<file path="config.mk">
export PLATFORM = asap7
export DESIGN_NAME = inst_fetch_resp
export DESIGN_NICKNAME = d
export VERILOG_FILES = /design/src/rtl/inst_fetch_resp.sv
export SDC_FILE = /design/constraint.sdc
export NUM_CORES = 1
export LEC_CHECK = 0
export ABC_AREA = 1
export CAP_MARGIN = 10
export CORE_ASPECT_RATIO = 1.2
export CORE_MARGIN = 1.2
export CORE_UTILIZATION = 30
export CORNER = WC
export DETAILED_ROUTE_END_ITERATION = 8
export DONT_BUFFER_PORTS = 1
export PLACE_DENSITY = 0.56
export SLEW_MARGIN = 30
export SYNTH_ARGS = -nofsm -noshare
export SYNTH_HDL_FRONTEND = slang
export SYNTH_SLANG_ARGS = --single-unit
</file>
<file path="constraint.sdc">
# times in ps, capacitances in fF
create_clock -name clk -period 497 [get_ports clk]
set_clock_uncertainty 10 [all_clocks]
set_input_delay 49.7 -clock clk [delete_from_list [all_inputs] [get_ports clk]]
set_output_delay 49.7 -clock clk [all_outputs]
set_load 5 [all_outputs]
</file>
<file path="src/rtl/inst_fetch_resp.sv">
// Instruction-fetch responder: accepts PC requests, reads a 1-cycle sync memory and
// returns tagged instructions in order through a response FIFO. Define IFR_BYPASS_EN for 1-cycle bypass.
module inst_fetch_resp #(
  parameter int MEM_AW     = 10,
  parameter int FIFO_DEPTH = 3
) (
  input  logic              clk,
  input  logic              rst,
  input  logic              req_valid,
  output logic              req_ready,
  input  logic [31:0]       req_addr,
  input  logic              flush,
  output logic              mem_en,
  output logic [MEM_AW-1:0] mem_addr,
  input  logic [31:0]       mem_rdata,
  output logic              resp_valid,
  input  logic              resp_ready,
  output logic [31:0]       resp_inst,
  output logic [31:0]       resp_addr,
  output logic              resp_err
);

  localparam int PW = (FIFO_DEPTH > 1) ? $clog2(FIFO_DEPTH) : 1;
  localparam int CW = $clog2(FIFO_DEPTH + 1);
  localparam logic [31:0] NOP_INST = 32'h0000_0013;

  function automatic logic [PW-1:0] ptr_inc(input logic [PW-1:0] p);
    if (p == PW'(FIFO_DEPTH - 1)) begin
      ptr_inc = {PW{1'b0}};
    end else begin
      ptr_inc = p + PW'(1);
    end
  endfunction

  logic              alive_r;
  logic              epoch_r;
  logic              inflight_r;
  logic              if_err_r;
  logic              if_epoch_r;
  logic [31:0]       if_addr_r;

  logic [31:0]       fifo_inst_r [FIFO_DEPTH];
  logic [31:0]       fifo_addr_r [FIFO_DEPTH];
  logic              fifo_err_r  [FIFO_DEPTH];
  logic [PW-1:0]     wr_ptr_r;
  logic [PW-1:0]     rd_ptr_r;
  logic [CW-1:0]     count_r;

  logic              fault_s;
  logic              accept_s;
  logic [CW:0]       credit_s;
  logic              arrive_s;
  logic [31:0]       arr_inst_s;
  logic              byp_s;
  logic              head_valid_s;
  logic              push_s;
  logic              pop_s;

  // Request acceptance, address check and memory read issue
  always_comb begin
    fault_s   = (req_addr[1:0] != 2'b00) || (req_addr[31:MEM_AW+2] != {(30-MEM_AW){1'b0}});
    credit_s  = (CW+1)'(count_r) + (CW+1)'(inflight_r);
    req_ready = alive_r && (credit_s < (CW+1)'(FIFO_DEPTH));
    accept_s  = req_valid && req_ready;
    mem_en    = accept_s && !fault_s;
    if (mem_en) begin
      mem_addr = req_addr[MEM_AW+1:2];
    end else begin
      mem_addr = {MEM_AW{1'b0}};
    end
  end

  // Arrival of read data (stale words from before a flush are dropped here)
  always_comb begin
    arrive_s     = inflight_r && !flush && (if_epoch_r == epoch_r);
    arr_inst_s   = if_err_r ? NOP_INST : mem_rdata;
    head_valid_s = (count_r != {CW{1'b0}});
`ifdef IFR_BYPASS_EN
    byp_s        = arrive_s && !head_valid_s;
`else
    byp_s        = 1'b0;
`endif
    pop_s        = head_valid_s && resp_ready;
    push_s       = arrive_s && !(byp_s && resp_ready);
  end

  // Response outputs from FIFO head, or the arriving word when bypassing
  always_comb begin
    resp_valid = 1'b0;
    resp_inst  = 32'h0000_0000;
    resp_addr  = 32'h0000_0000;
    resp_err   = 1'b0;
    if (head_valid_s) begin
      resp_valid = 1'b1;
      resp_inst  = fifo_inst_r[rd_ptr_r];
      resp_addr  = fifo_addr_r[rd_ptr_r];
      resp_err   = fifo_err_r[rd_ptr_r];
    end else if (byp_s) begin
      resp_valid = 1'b1;
      resp_inst  = arr_inst_s;
      resp_addr  = if_addr_r;
      resp_err   = if_err_r;
    end else begin
      resp_valid = 1'b0;
    end
  end

  // Liveness flag holding req_ready low until the first cycle after reset
  always_ff @(posedge clk or negedge rst) begin
    if (!rst) begin
      alive_r <= 1'b0;
    end else begin
      alive_r <= 1'b1;
    end
  end

  // In-flight read tag; requests accepted during flush carry the new epoch
  always_ff @(posedge clk or negedge rst) begin
    if (!rst) begin
      epoch_r    <= 1'b0;
      inflight_r <= 1'b0;
      if_err_r   <= 1'b0;
      if_epoch_r <= 1'b0;
      if_addr_r  <= 32'h0000_0000;
    end else begin
      epoch_r    <= flush ? ~epoch_r : epoch_r;
      inflight_r <= accept_s;
      if (accept_s) begin
        if_err_r   <= fault_s;
        if_epoch_r <= flush ? ~epoch_r : epoch_r;
        if_addr_r  <= req_addr;
      end else begin
        if_err_r   <= if_err_r;
        if_epoch_r <= if_epoch_r;
        if_addr_r  <= if_addr_r;
      end
    end
  end

  // FIFO entry storage
  always_ff @(posedge clk or negedge rst) begin
    if (!rst) begin
      for (int i = 0; i < FIFO_DEPTH; i++) begin
        fifo_inst_r[i] <= 32'h0000_0000;
        fifo_addr_r[i] <= 32'h0000_0000;
        fifo_err_r[i]  <= 1'b0;
      end
    end else if (push_s) begin
      fifo_inst_r[wr_ptr_r] <= arr_inst_s;
      fifo_addr_r[wr_ptr_r] <= if_addr_r;
      fifo_err_r[wr_ptr_r]  <= if_err_r;
    end
  end

  // FIFO pointers and occupancy; the credit check guarantees push never sees a full FIFO
  always_ff @(posedge clk or negedge rst) begin
    if (!rst) begin
      wr_ptr_r <= {PW{1'b0}};
      rd_ptr_r <= {PW{1'b0}};
      count_r  <= {CW{1'b0}};
    end else if (flush) begin
      wr_ptr_r <= {PW{1'b0}};
      rd_ptr_r <= {PW{1'b0}};
      count_r  <= {CW{1'b0}};
    end else begin
      wr_ptr_r <= push_s ? ptr_inc(wr_ptr_r) : wr_ptr_r;
      rd_ptr_r <= pop_s ? ptr_inc(rd_ptr_r) : rd_ptr_r;
      case ({push_s, pop_s})
        2'b10:   count_r <= count_r + CW'(1);
        2'b01:   count_r <= count_r - CW'(1);
        default: count_r <= count_r;
      endcase
    end
  end

endmodule

</file>
==> results of run 1 <==
-- through the flow --
stage	setup TNS, ps	hold slack [ps]	area (µm²)	cells	setup slack (ps)
2_1_floorplan	0	11.5	187	1394	34.2
3_3_place_gp	0	29.3	191	1564	37.7
3_5_place_dp	0	13.5	192	1566	35.4
4_1_cts	-2000	0.101	217	1818	-33.3
5_1_grt	-3173	0.0644	218	1828	-47.8
6_report	-1195	5.94	218	1828	-23.3
-- state kept, by name, summed over array words and instances (netlist names) --
register / count
fifo_addr_r: 96
fifo_inst_r: 96
epoch_r: 1
alive_r: 1
if_addr_r: 32
inflight_r: 1
if_err_r: 1
if_epoch_r: 1
wr_ptr_r: 2
fifo_err_r: 3
rd_ptr_r: 2
count_r: 2
-- cell families (layout without fill, tap and decap cells) --
logic type,after synthesis,count (layout),share of synthesized area [%]
XOR/XNOR,3,3,0.280
buffers and inverters,161,401,6.40
flip-flops,238,238,51.0
other,1,239,0.0247
AO/OA/AOI/OAI,377,377,22.6
AND/OR/NAND/NOR,376,376,19.7
-- worst paths after layout --
kind                                   end  slack, ps  depth (start not counted)
min reg2reg                  if_addr_r[16]         73                          1
min                           if_addr_r[9]          6                          5
min in group asynchronous  fifo_inst_r[65]         21                          5
max in group asynchronous  fifo_inst_r[59]        273                          7
max reg2reg                  if_addr_r[21]         24                          9
max                          resp_addr[30]        -23                          5
-- layout make-up --
type,count,area share [%]
Timing Repair Buffer,298,12.1
Clock buffer,27,2.74
Tap cell,194,2.59
Tie cell,239,4.79
Sequential cell,238,41.4
Clock inverter,1,0.147
Inverter,74,1.62
Timing Repair inverter,1,0.0401
Multi-Input combinational cell,756,34.6
-- power by group through the flow --
stage          registers [W]  clock network (W)  logic (W)
3_3_place_gp        0.000794                  0   0.000866
5_1_grt             0.000797           0.000371    0.00100
2_1_floorplan       0.000781                  0   0.000760
3_5_place_dp        0.000796                  0   0.000880
6_report            0.000786           0.000350   0.000952
4_1_cts             0.000787           0.000357   0.000961
-- worst reg2reg max path, delay by kind of cell (launching register included) --
kind	cells	stage delay, ps
and+or+nand+nor	4	129
AOI/OAI and AO/OA	1	17
buffers and inverters	4	187
DFF	1	95
-- repair_timing --
item,CTS,global route
pin swaps,18,14
cloned,3,0
gates resized for setup,49,8
setup buffers,20,1
hold endpoints to repair,273,14
hold buffers,201,8
endpoints found under the setup margin,76,85
-- metal layers --
| metal | vias to the layer above | track usage [%] | share of wire, % |
|---|---|---|---|
| M7 | - | 0 | 0 |
| M3 | 666 | 15.4 | 50 |
| M5 | 0 | 1.39 | 3.0 |
| M1 | 4524 | - | - |
| M4 | 108 | 1.68 | 8.9 |
| M6 | 0 | 0 | 0 |
| M2 | 7061 | 16.9 | 38 |
-- layout by cell type, fill, tap and decap left out, drive strengths merged --
cell,n
AND3,2
XOR2,1
AO21,197
NAND2,28
OA22,59
AOI21,87
AND2,31
CKINVDC,1
NAND3,2
BUF,325
OR2,3
DFFASRHQN,238
INV,75
NOR2,241
OA21,11
NOR3,10
TIEHI,239
OAI21,17
XNOR2,2
OR3,59
AO22,6
==> results.md, run 1 <==
- Starting Density: slightly above 30%
- Sw Pwr: between 0.0008 and 0.0009 W
- WP data required: approximately 440 ps
- Core region area: 578 µm²
- Crit-path leading delay family: compound AO/OA/AOI/OAI gates
- Crit. End Element: output pin
- Vias in the first global route: between 10000 and 15000
- Maximum vdd drop: between 4000 and 5000 µV
- Seq pwr share: 37.6%
- Largest net degree at the start of global routing: ~110
- Critical path fanouts, max: 20
- Run status: complete, but fails checks
- IO Count: approximately 150
- Row Count: 97
- Syn Inst Count: 1156
- I/O Buffers: 0
- Comb pwr share: 45.6%
- First-pass GRT wire length: between 6000 and 7000 µm
- Sw frac: 38.4%
- Clock Tree Root: BUFx8
- Pwr per Cell Area: between 9000 and 10000 nW/µm²
- Die height: 29.0 µm
- Clock Power Share: 16.8%
- Violated checks: negative setup slack
- Cts bufs inserted: 16
- Slew @ Worst Pin: around 190 ps
- CTS sink cnt: between 200 and 250
- Netlist Area Pre-Place: between 150 and 200 µm²
- Gr ovfl total: 0
- Reg2reg start: inflight_r
- Register area share after synthesis: roughly half
- Final setup vio count: 76
- Die W: 24.6 µm
- Area delta synth->final: 23.4%
- Minimum clock period: ~520 ps
- Die area: 712 µm²
- RePlAce Congestion: just over 0.5
- Relative slew slack: around two fifths
- GRT Total Usage: ~7.3%
- Crit-path max cell delay: between 90 and 100 ps
- Initial DRT Pass Iterations: 3
- Final core occ: between 30% and 40%
- Yosys cell types: 28
- CTS tree: built
- Highest Clock Rate: 1920 MHz
- CTS Buffer Depth: 3
- Crit path buf inv count: 2
- Final period utilization: 105%
- Top FF cell, synth: DFFASRHQNx1
- Synth area leaders: DFFASRHQNx1 51%, NOR2x1 12%, AO21x1 9.7%
- CP Launch Point: rd_ptr_r[0]
- Top cell type's share of synthesized area: ~50%
- WL M2: ~1700 µm
- Pint: roughly 0.0013 W
- H-tree depth: 1
- Slew Limit Fails: 0
- Slowest CP cell: DFFASRHQNx1
- Drt drc: 0
- Hold Crit Start: req_addr[9]
- Post-synth top area cell: DFFASRHQNx1
- Critical Path Start Type: flop
- Hold Fails Final Rpt: 0
- Clock-pin slew on the worst setup and hold paths: between 20 and 25 ps
- Register area: 90.2 µm²
- Post-synth top cells: 238 x DFFASRHQNx1, 238 x NOR2x1, 197 x AO21x1, 87 x AOI21x1, 70 x INVx1
- Filler cells: about 2700
- Critical-path cell list: AND2x2 > INVx6 > BUFx6f > OA22x2 > AOI21x1
- Post-synthesis average cell area: approximately 0.15 µm²
- Drt wl/cell: between 2 and 2.5 µm
- Synthesized flop and latch total: roughly 240
- Via density: 6.76
- N_diodes: 0
- Total power draw: approximately 0.0021 W
- Multi-input logic area: about 75 µm²
- Detail Placement HPWL: about 2700 µm
- DR iter-0 viols: 259
- Crit path DAT: approximately 460 ps
- RSZ-0062 raised after global routing: true
- Total wire length: approximately 4300 µm
- Via count: 12400
- Skew-Pair Late Insertion Delay: roughly 120 ps
- Post-route setup slack: -23.3 ps
- Async S/R FF share, synth: 100%
- Leak pwr: approximately 2200 nW
- Share of layout cells above drive strength 1: 28.2%
- Fin nets: 1693
- M3 wire len: 2160 µm
- Setup CP Type: reg -> out
- Worst Hold Class: in -> reg
- DR WL M4: 385 µm
- Routed Antenna Nets: 0
- Max-cap violation count: 0
- Yosys warns: 1
Note: power is estimated with default switching activity, not from simulation.
==> run 2, diff against run 1 <==
--- a/config.mk
+++ b/config.mk
@@ -13,6 +13,7 @@
 export CORNER = WC
 export DETAILED_ROUTE_END_ITERATION = 8
 export DONT_BUFFER_PORTS = 1
+export GPL_TIMING_DRIVEN = 0
 export PLACE_DENSITY = 0.56
 export SLEW_MARGIN = 30
 export SYNTH_ARGS = -nofsm -noshare
==> results.md, run 2 (synthesized netlist as in run 1, its figures left out) <==
- Run status: complete, but fails checks
- Violated checks: negative setup slack
- Via density: 6.78 (+0.30%)
- Row Count: 97 (unchanged)
- Hold Crit Start: mem_rdata[25]
- Relative slew slack: 42.7% (+2.7 points)
- Commonest non-fill, non-tap cell in the layout: BUFx2
- Setup CP Type: reg -> out
- GRT Total Usage: 8.06% (+0.77 points)
- Die W: 24.6 µm (unchanged)
- Worst reg2reg setup slack: 20 ps (-3 ps)
- Critical path fanouts, max: 6 (-70%)
- Maximum vdd drop: 5120 µV (+7.6%)
- Leak pwr: 2390 nW (+6.2%)
- Post-route setup slack: -47.5 ps (-24.2 ps)
- First-pass GRT wire length: 7200 µm (+8.6%)
- Clock-pin slew on the worst setup and hold paths: 23 ps (about the same)
- Highest Clock Rate: 1840 MHz (-4.5%)
- Worst Hold Class: in -> reg
- Skew-Pair Late Insertion Delay: 120 ps (about the same)
- Critical Path Start Type: flop
- Total wire length: 4810 µm (+11%)
- Most frequent cells in the layout: 258 x BUFx2, 239 x TIEHIx1, 238 x DFFASRHQNx1
- Filler cells: 2873 (+4.9%)
- Cts bufs inserted: 16 (unchanged)
- Final setup vio count: 76 (unchanged)
- CTS sink cnt: 238 (unchanged)
- Slew @ Worst Pin: 183 ps (-8.62 ps)
- Via count: 12600 (+1.7%)
- Gr ovfl total: 0 (unchanged)
- DR iter-0 viols: 215 (-17%)
- Crit path DAT: 485 ps (+24 ps)
- Drt drc: 0 (unchanged)
- Die height: 29.0 µm (unchanged)
- Starting Density: 30.6% (unchanged)
- Core region area: 578 µm² (unchanged)
- Clock Tree Root: BUFx8
- Min Hold Slack: 5.08 ps (-0.858 ps)
- IO Count: 147 (unchanged)
- Detail Placement HPWL: 3120 µm (+14%)
- Pwr per Cell Area: 9700 nW/µm² (+1.3%)
- RSZ-0062 raised after global routing: true
- Sum of negative setup slack: -2913 ps (-1718 ps)
- CTS tree: built
- CTS Buffer Depth: 3 (unchanged)
- Share of layout cells above drive strength 1: 30.1% (+1.8 points)
- Max-cap violation count: 0 (unchanged)
- RePlAce Congestion: 0.534 (+4.3%)
- Area delta synth->final: 27.0%
- N_diodes: 0 (unchanged)
- WP data required: 437 ps (about the same)
- Hold Fails Final Rpt: 0 (unchanged)
- Reg2reg start: count_r[1]
- Largest net degree at the start of global routing: 239 (+120%)
- Drt wl/cell: 2.59 µm (+9.0%)
- Die area: 712 µm² (unchanged)
- Initial DRT Pass Iterations: 4 (+1)
- Vias in the first global route: 12000 (+3.4%)
- Crit. End Element: output pin
- Fin nets: 1724 (+1.8%)
- CP Launch Point: count_r[0]
- Final period utilization: 110% (+4.9 points)
- I/O Buffers: 0 (unchanged)
- Routed Antenna Nets: 0 (unchanged)
- H-tree depth: 1 (unchanged)
- Minimum clock period: 545 ps (+24.2 ps)
- Top Registers: fifo_addr_r x96, fifo_inst_r x96, if_addr_r x32
- Slew Limit Fails: 0 (unchanged)
## run 2: cell types whose count changed in the layout (fill, tap and decap cells not counted), moves of 3 or more
cell / before / now
BUFx12f: 8 / 27
BUFx2: 244 / 258
BUFx3: 26 / 14
BUFx4f: 2 / 8
BUFx5: 3 / 0
BUFx6f: 18 / 21
NOR3x1: 10 / 0
NOR3x2: 0 / 10
## run 2: per-layer routing
metal	part of all wire, %	global-route usage [%]	wire (µm)
M7	0	0	0
M6	0	0	0
M5	2.8	1.49	136
M4	7.8	1.82	377
M3	50	17.1	2410
M2	39	18.8	1890
## run 2: repair_timing
item | 4_1_cts | 5_1_grt
gates cloned | 12 | 0
pin swaps | 33 | 7
setup endpoints to repair | 76 | 76
setup buffers | 28 | 3
endpoints found under the hold margin | 376 | 241
resized for setup | 142 | 3
hold buffers | 191 | 7
## run 2: layout make-up
type | instances | area [µm²] | area share [%]
Timing Repair Buffer | 242 | 21.0 | 9.37
Tie cell | 239 | 10.5 | 4.66
Buffer | 87 | 11.1 | 4.93
Clock inverter | 2 | 0.175 | 0.0779
Tap cell | 194 | 5.66 | 2.52
Inverter | 74 | 3.54 | 1.58
Clock buffer | 21 | 5.41 | 2.41
Sequential cell | 238 | 90.2 | 40.2
Multi-Input combinational cell | 757 | 77.0 | 34.3
## run 2: through the flow
step | setup WS, ps | std cells | utilization (%) | total power, W | instance area (µm²)
floorplan | 34.2 | 1394 | - | 0.00154 | 187
global placement | -61.5 | 1588 | 33.3 | 0.00166 | 193
detailed placement | -64.0 | 1588 | 33.3 | 0.00167 | 193
CTS | -53.7 | 1842 | 38.5 | 0.00218 | 223
global route | -71.6 | 1854 | 38.8 | 0.00226 | 225
finish | -47.5 | 1854 | 38.8 | 0.00218 | 225
## run 2: path summary, 6_finish.rpt
kind | cells past startpoint | to
min in group asynchronous | 5 | fifo_addr_r[26]
max | 6 | resp_inst[7]
max reg2reg | 12 | if_addr_r[28]
max in group asynchronous | 5 | fifo_addr_r[37]
min | 4 | fifo_inst_r[57]
min reg2reg | 1 | if_epoch_r
## run 2: power by group
part           internal, W  switching, W  total (W)
Sequential        0.000674      0.000111   0.000786
Combinational     0.000496      0.000560    0.00106
Clock             0.000178      0.000156   0.000334
## run 2: critical path: stages (launching register included)
cell and delay, ps:
DFFASRHQNx1 93, BUFx3 39, NAND2x2 58, INVx4 43, BUFx12f 41, BUFx12f 31, AOI21x1 51
==> run 3, diff against run 2 <==
--- a/config.mk
+++ b/config.mk
@@ -7,7 +7,6 @@
 export LEC_CHECK = 0
 export ABC_AREA = 1
 export CAP_MARGIN = 10
-export CORE_ASPECT_RATIO = 1.2
 export CORE_MARGIN = 1.2
 export CORE_UTILIZATION = 30
 export CORNER = WC
==> results.md, run 3 (synthesized netlist as in run 1, its figures left out) <==
- Run status: complete, but fails checks
- Violated checks: negative setup slack
- Routed Antenna Nets: 0 (unchanged)
- Critical Path Start Type: flop
- RSZ-0062 raised after global routing: true
- Maximum vdd drop: 3000 µV (-41%)
- Via count: 12800 (+1.9%)
- H-tree depth: 1 (unchanged)
- Gr ovfl total: 0 (unchanged)
- Top Registers: fifo_addr_r x96, fifo_inst_r x96, if_addr_r x32
- Area delta synth->final: 25.8%
- Total wire length: 4810 µm (about the same)
- Final period utilization: 110% (+0.62 points)
- Die area: 711 µm² (about the same)
- Die height: 26.7 µm (-8.0%)
- Most frequent cells in the layout: 260 x BUFx2, 239 x TIEHIx1, 238 x DFFASRHQNx1
- Pwr per Cell Area: 9700 nW/µm² (about the same)
- Register area: 90.2 µm² (unchanged)
- Clock Tree Root: BUFx8
- Cells after DPL: 1572 (-1.0%)
- Die W: 26.7 µm (+8.6%)
- GRT Total Usage: 7.99% (-0.071 points)
- Minimum clock period: 548 ps (+3.07 ps)
- First-pass GRT wire length: 7070 µm (-1.9%)
- Min Hold Slack: 4.66 ps (-0.418 ps)
- Worst Hold Class: in -> async
- WP data required: 437 ps (about the same)
- Initial DRT Pass Iterations: 4 (unchanged)
- Slew Limit Fails: 0 (unchanged)
- Setup CP Type: reg -> out
- Commonest non-fill, non-tap cell in the layout: BUFx2
- Final core occ: 38.3% (-0.55 points)
- Drt wl/cell: 2.64 µm (+1.7%)
- Cts bufs inserted: 15 (-1)
- Core region area: 581 µm² (+0.50%)
- Post-Layout Cell Count: 1824 (-1.6%)
- CTS tree: built
- N_diodes: 0 (unchanged)
- Final setup vio count: 76 (unchanged)
- IO Count: 147 (unchanged)
- CTS sink cnt: 238 (unchanged)
- Slew @ Worst Pin: 180 ps (-3.40 ps)
- Critical path fanouts, max: 6 (unchanged)
- Crit. End Element: output pin
- Largest net degree at the start of global routing: 239 (unchanged)
- Clock-pin slew on the worst setup and hold paths: 23 ps (about the same)
- Via density: 7.03 (+3.6%)
- Leak pwr: 2350 nW (-1.6%)
- Hold Fails Final Rpt: 0 (unchanged)
- Detail Placement HPWL: 3120 µm (about the same)
- Relative slew slack: 43.8% (+1.1 points)
- Highest Clock Rate: 1830 MHz (-0.56%)
- Fin nets: 1710 (-0.81%)
- Post-route setup slack: -50.6 ps (-3.07 ps)
- Multi-input logic area: 77.3 µm² (+0.44%)
- Vias in the first global route: 11700 (-3.0%)
- CTS Buffer Depth: 3 (unchanged)
- Drt drc: 0 (unchanged)
- DP Worst Slack: -58.2 ps (+5.78 ps)
- RePlAce Congestion: 0.569 (+6.4%)
- I/O Buffers: 0 (unchanged)
- Starting Density: 30.4% (-0.15 points)
- Share of layout cells above drive strength 1: 29.8% (-0.23 points)
- Row Count: 89 (-8.2%)
- DR iter-0 viols: 307 (+43%)
- Filler cells: 2770 (-3.6%)
- Skew-Pair Late Insertion Delay: 120 ps (about the same)
- Crit path DAT: 488 ps (+3 ps)
- Max-cap violation count: 0 (unchanged)
==> run 3: timing repair <==
| action | in CTS | in global routing |
|---|---|---|
| pin swaps | 22 | 5 |
| gates resized for setup | 133 | 4 |
| hold buffers | 189 | 5 |
| setup buffers | 21 | 6 |
| endpoints found under the hold margin | 376 | 153 |
| cloned | 10 | 0 |
| setup endpoints to repair | 76 | 87 |
==> run 3: worst paths after layout <==
path	start	cells after the start	slack (ps)	end
worst max-delay path	count_r[0]	6	-51	resp_inst[4]
worst min-delay path	rst	4	5	if_addr_r[9]
worst max register to register	count_r[0]	11	28	if_addr_r[1]
worst min register to register	if_epoch_r	1	95	if_epoch_r
max in group asynchronous	rst	5	284	fifo_inst_r[40]
min in group clk	mem_rdata[23]	4	5	fifo_inst_r[55]
==> run 3: report_power, final <==
| part | internal [W] | total (W) | switching (W) |
|---|---|---|---|
| Combinational | 0.000481 | 0.00104 | 0.000560 |
| Sequential | 0.000674 | 0.000789 | 0.000114 |
| Clock | 0.000174 | 0.000327 | 0.000153 |
==> run 3: cell type report <==
cell class / instances / area share, %
Sequential cell: 238 / 40.6
Multi-Input combinational cell: 757 / 34.7
Timing Repair Buffer: 230 / 8.90
Buffer: 86 / 4.73
Tie cell: 239 / 4.70
Clock buffer: 21 / 2.37
Tap cell: 178 / 2.33
Inverter: 74 / 1.59
Clock inverter: 1 / 0.0655
==> run 3: stage by stage <==
step,power (W),TNS [ps],instance area (µm²)
after floorplan,0.00154,0,187
after global placement,0.00166,-565,192
after detailed placement,0.00167,-626,192
after CTS,0.00217,-3195,221
after global routing,0.00224,-4560,222
final,0.00216,-3086,222
==> run 3: worst max-delay path, cell delays in order, from the launching register on <==
cell and delay [ps]:
DFFASRHQNx1 96, BUFx3 39, NAND2x2 58, INVx4 37
BUFx12f 41, BUFx12f 33, AOI21x1 53
==> run 3: per-layer routing <==
metal  global-route usage [%]  wire (µm)  vias to the layer above
M5                       1.22        126                        0
M6                          0          0                        0
M7                          0          0                        -
M2                       19.6       1950                     7436
M1                          -          -                     4546
M4                       2.39        458                       99
M3                       15.8       2280                      735
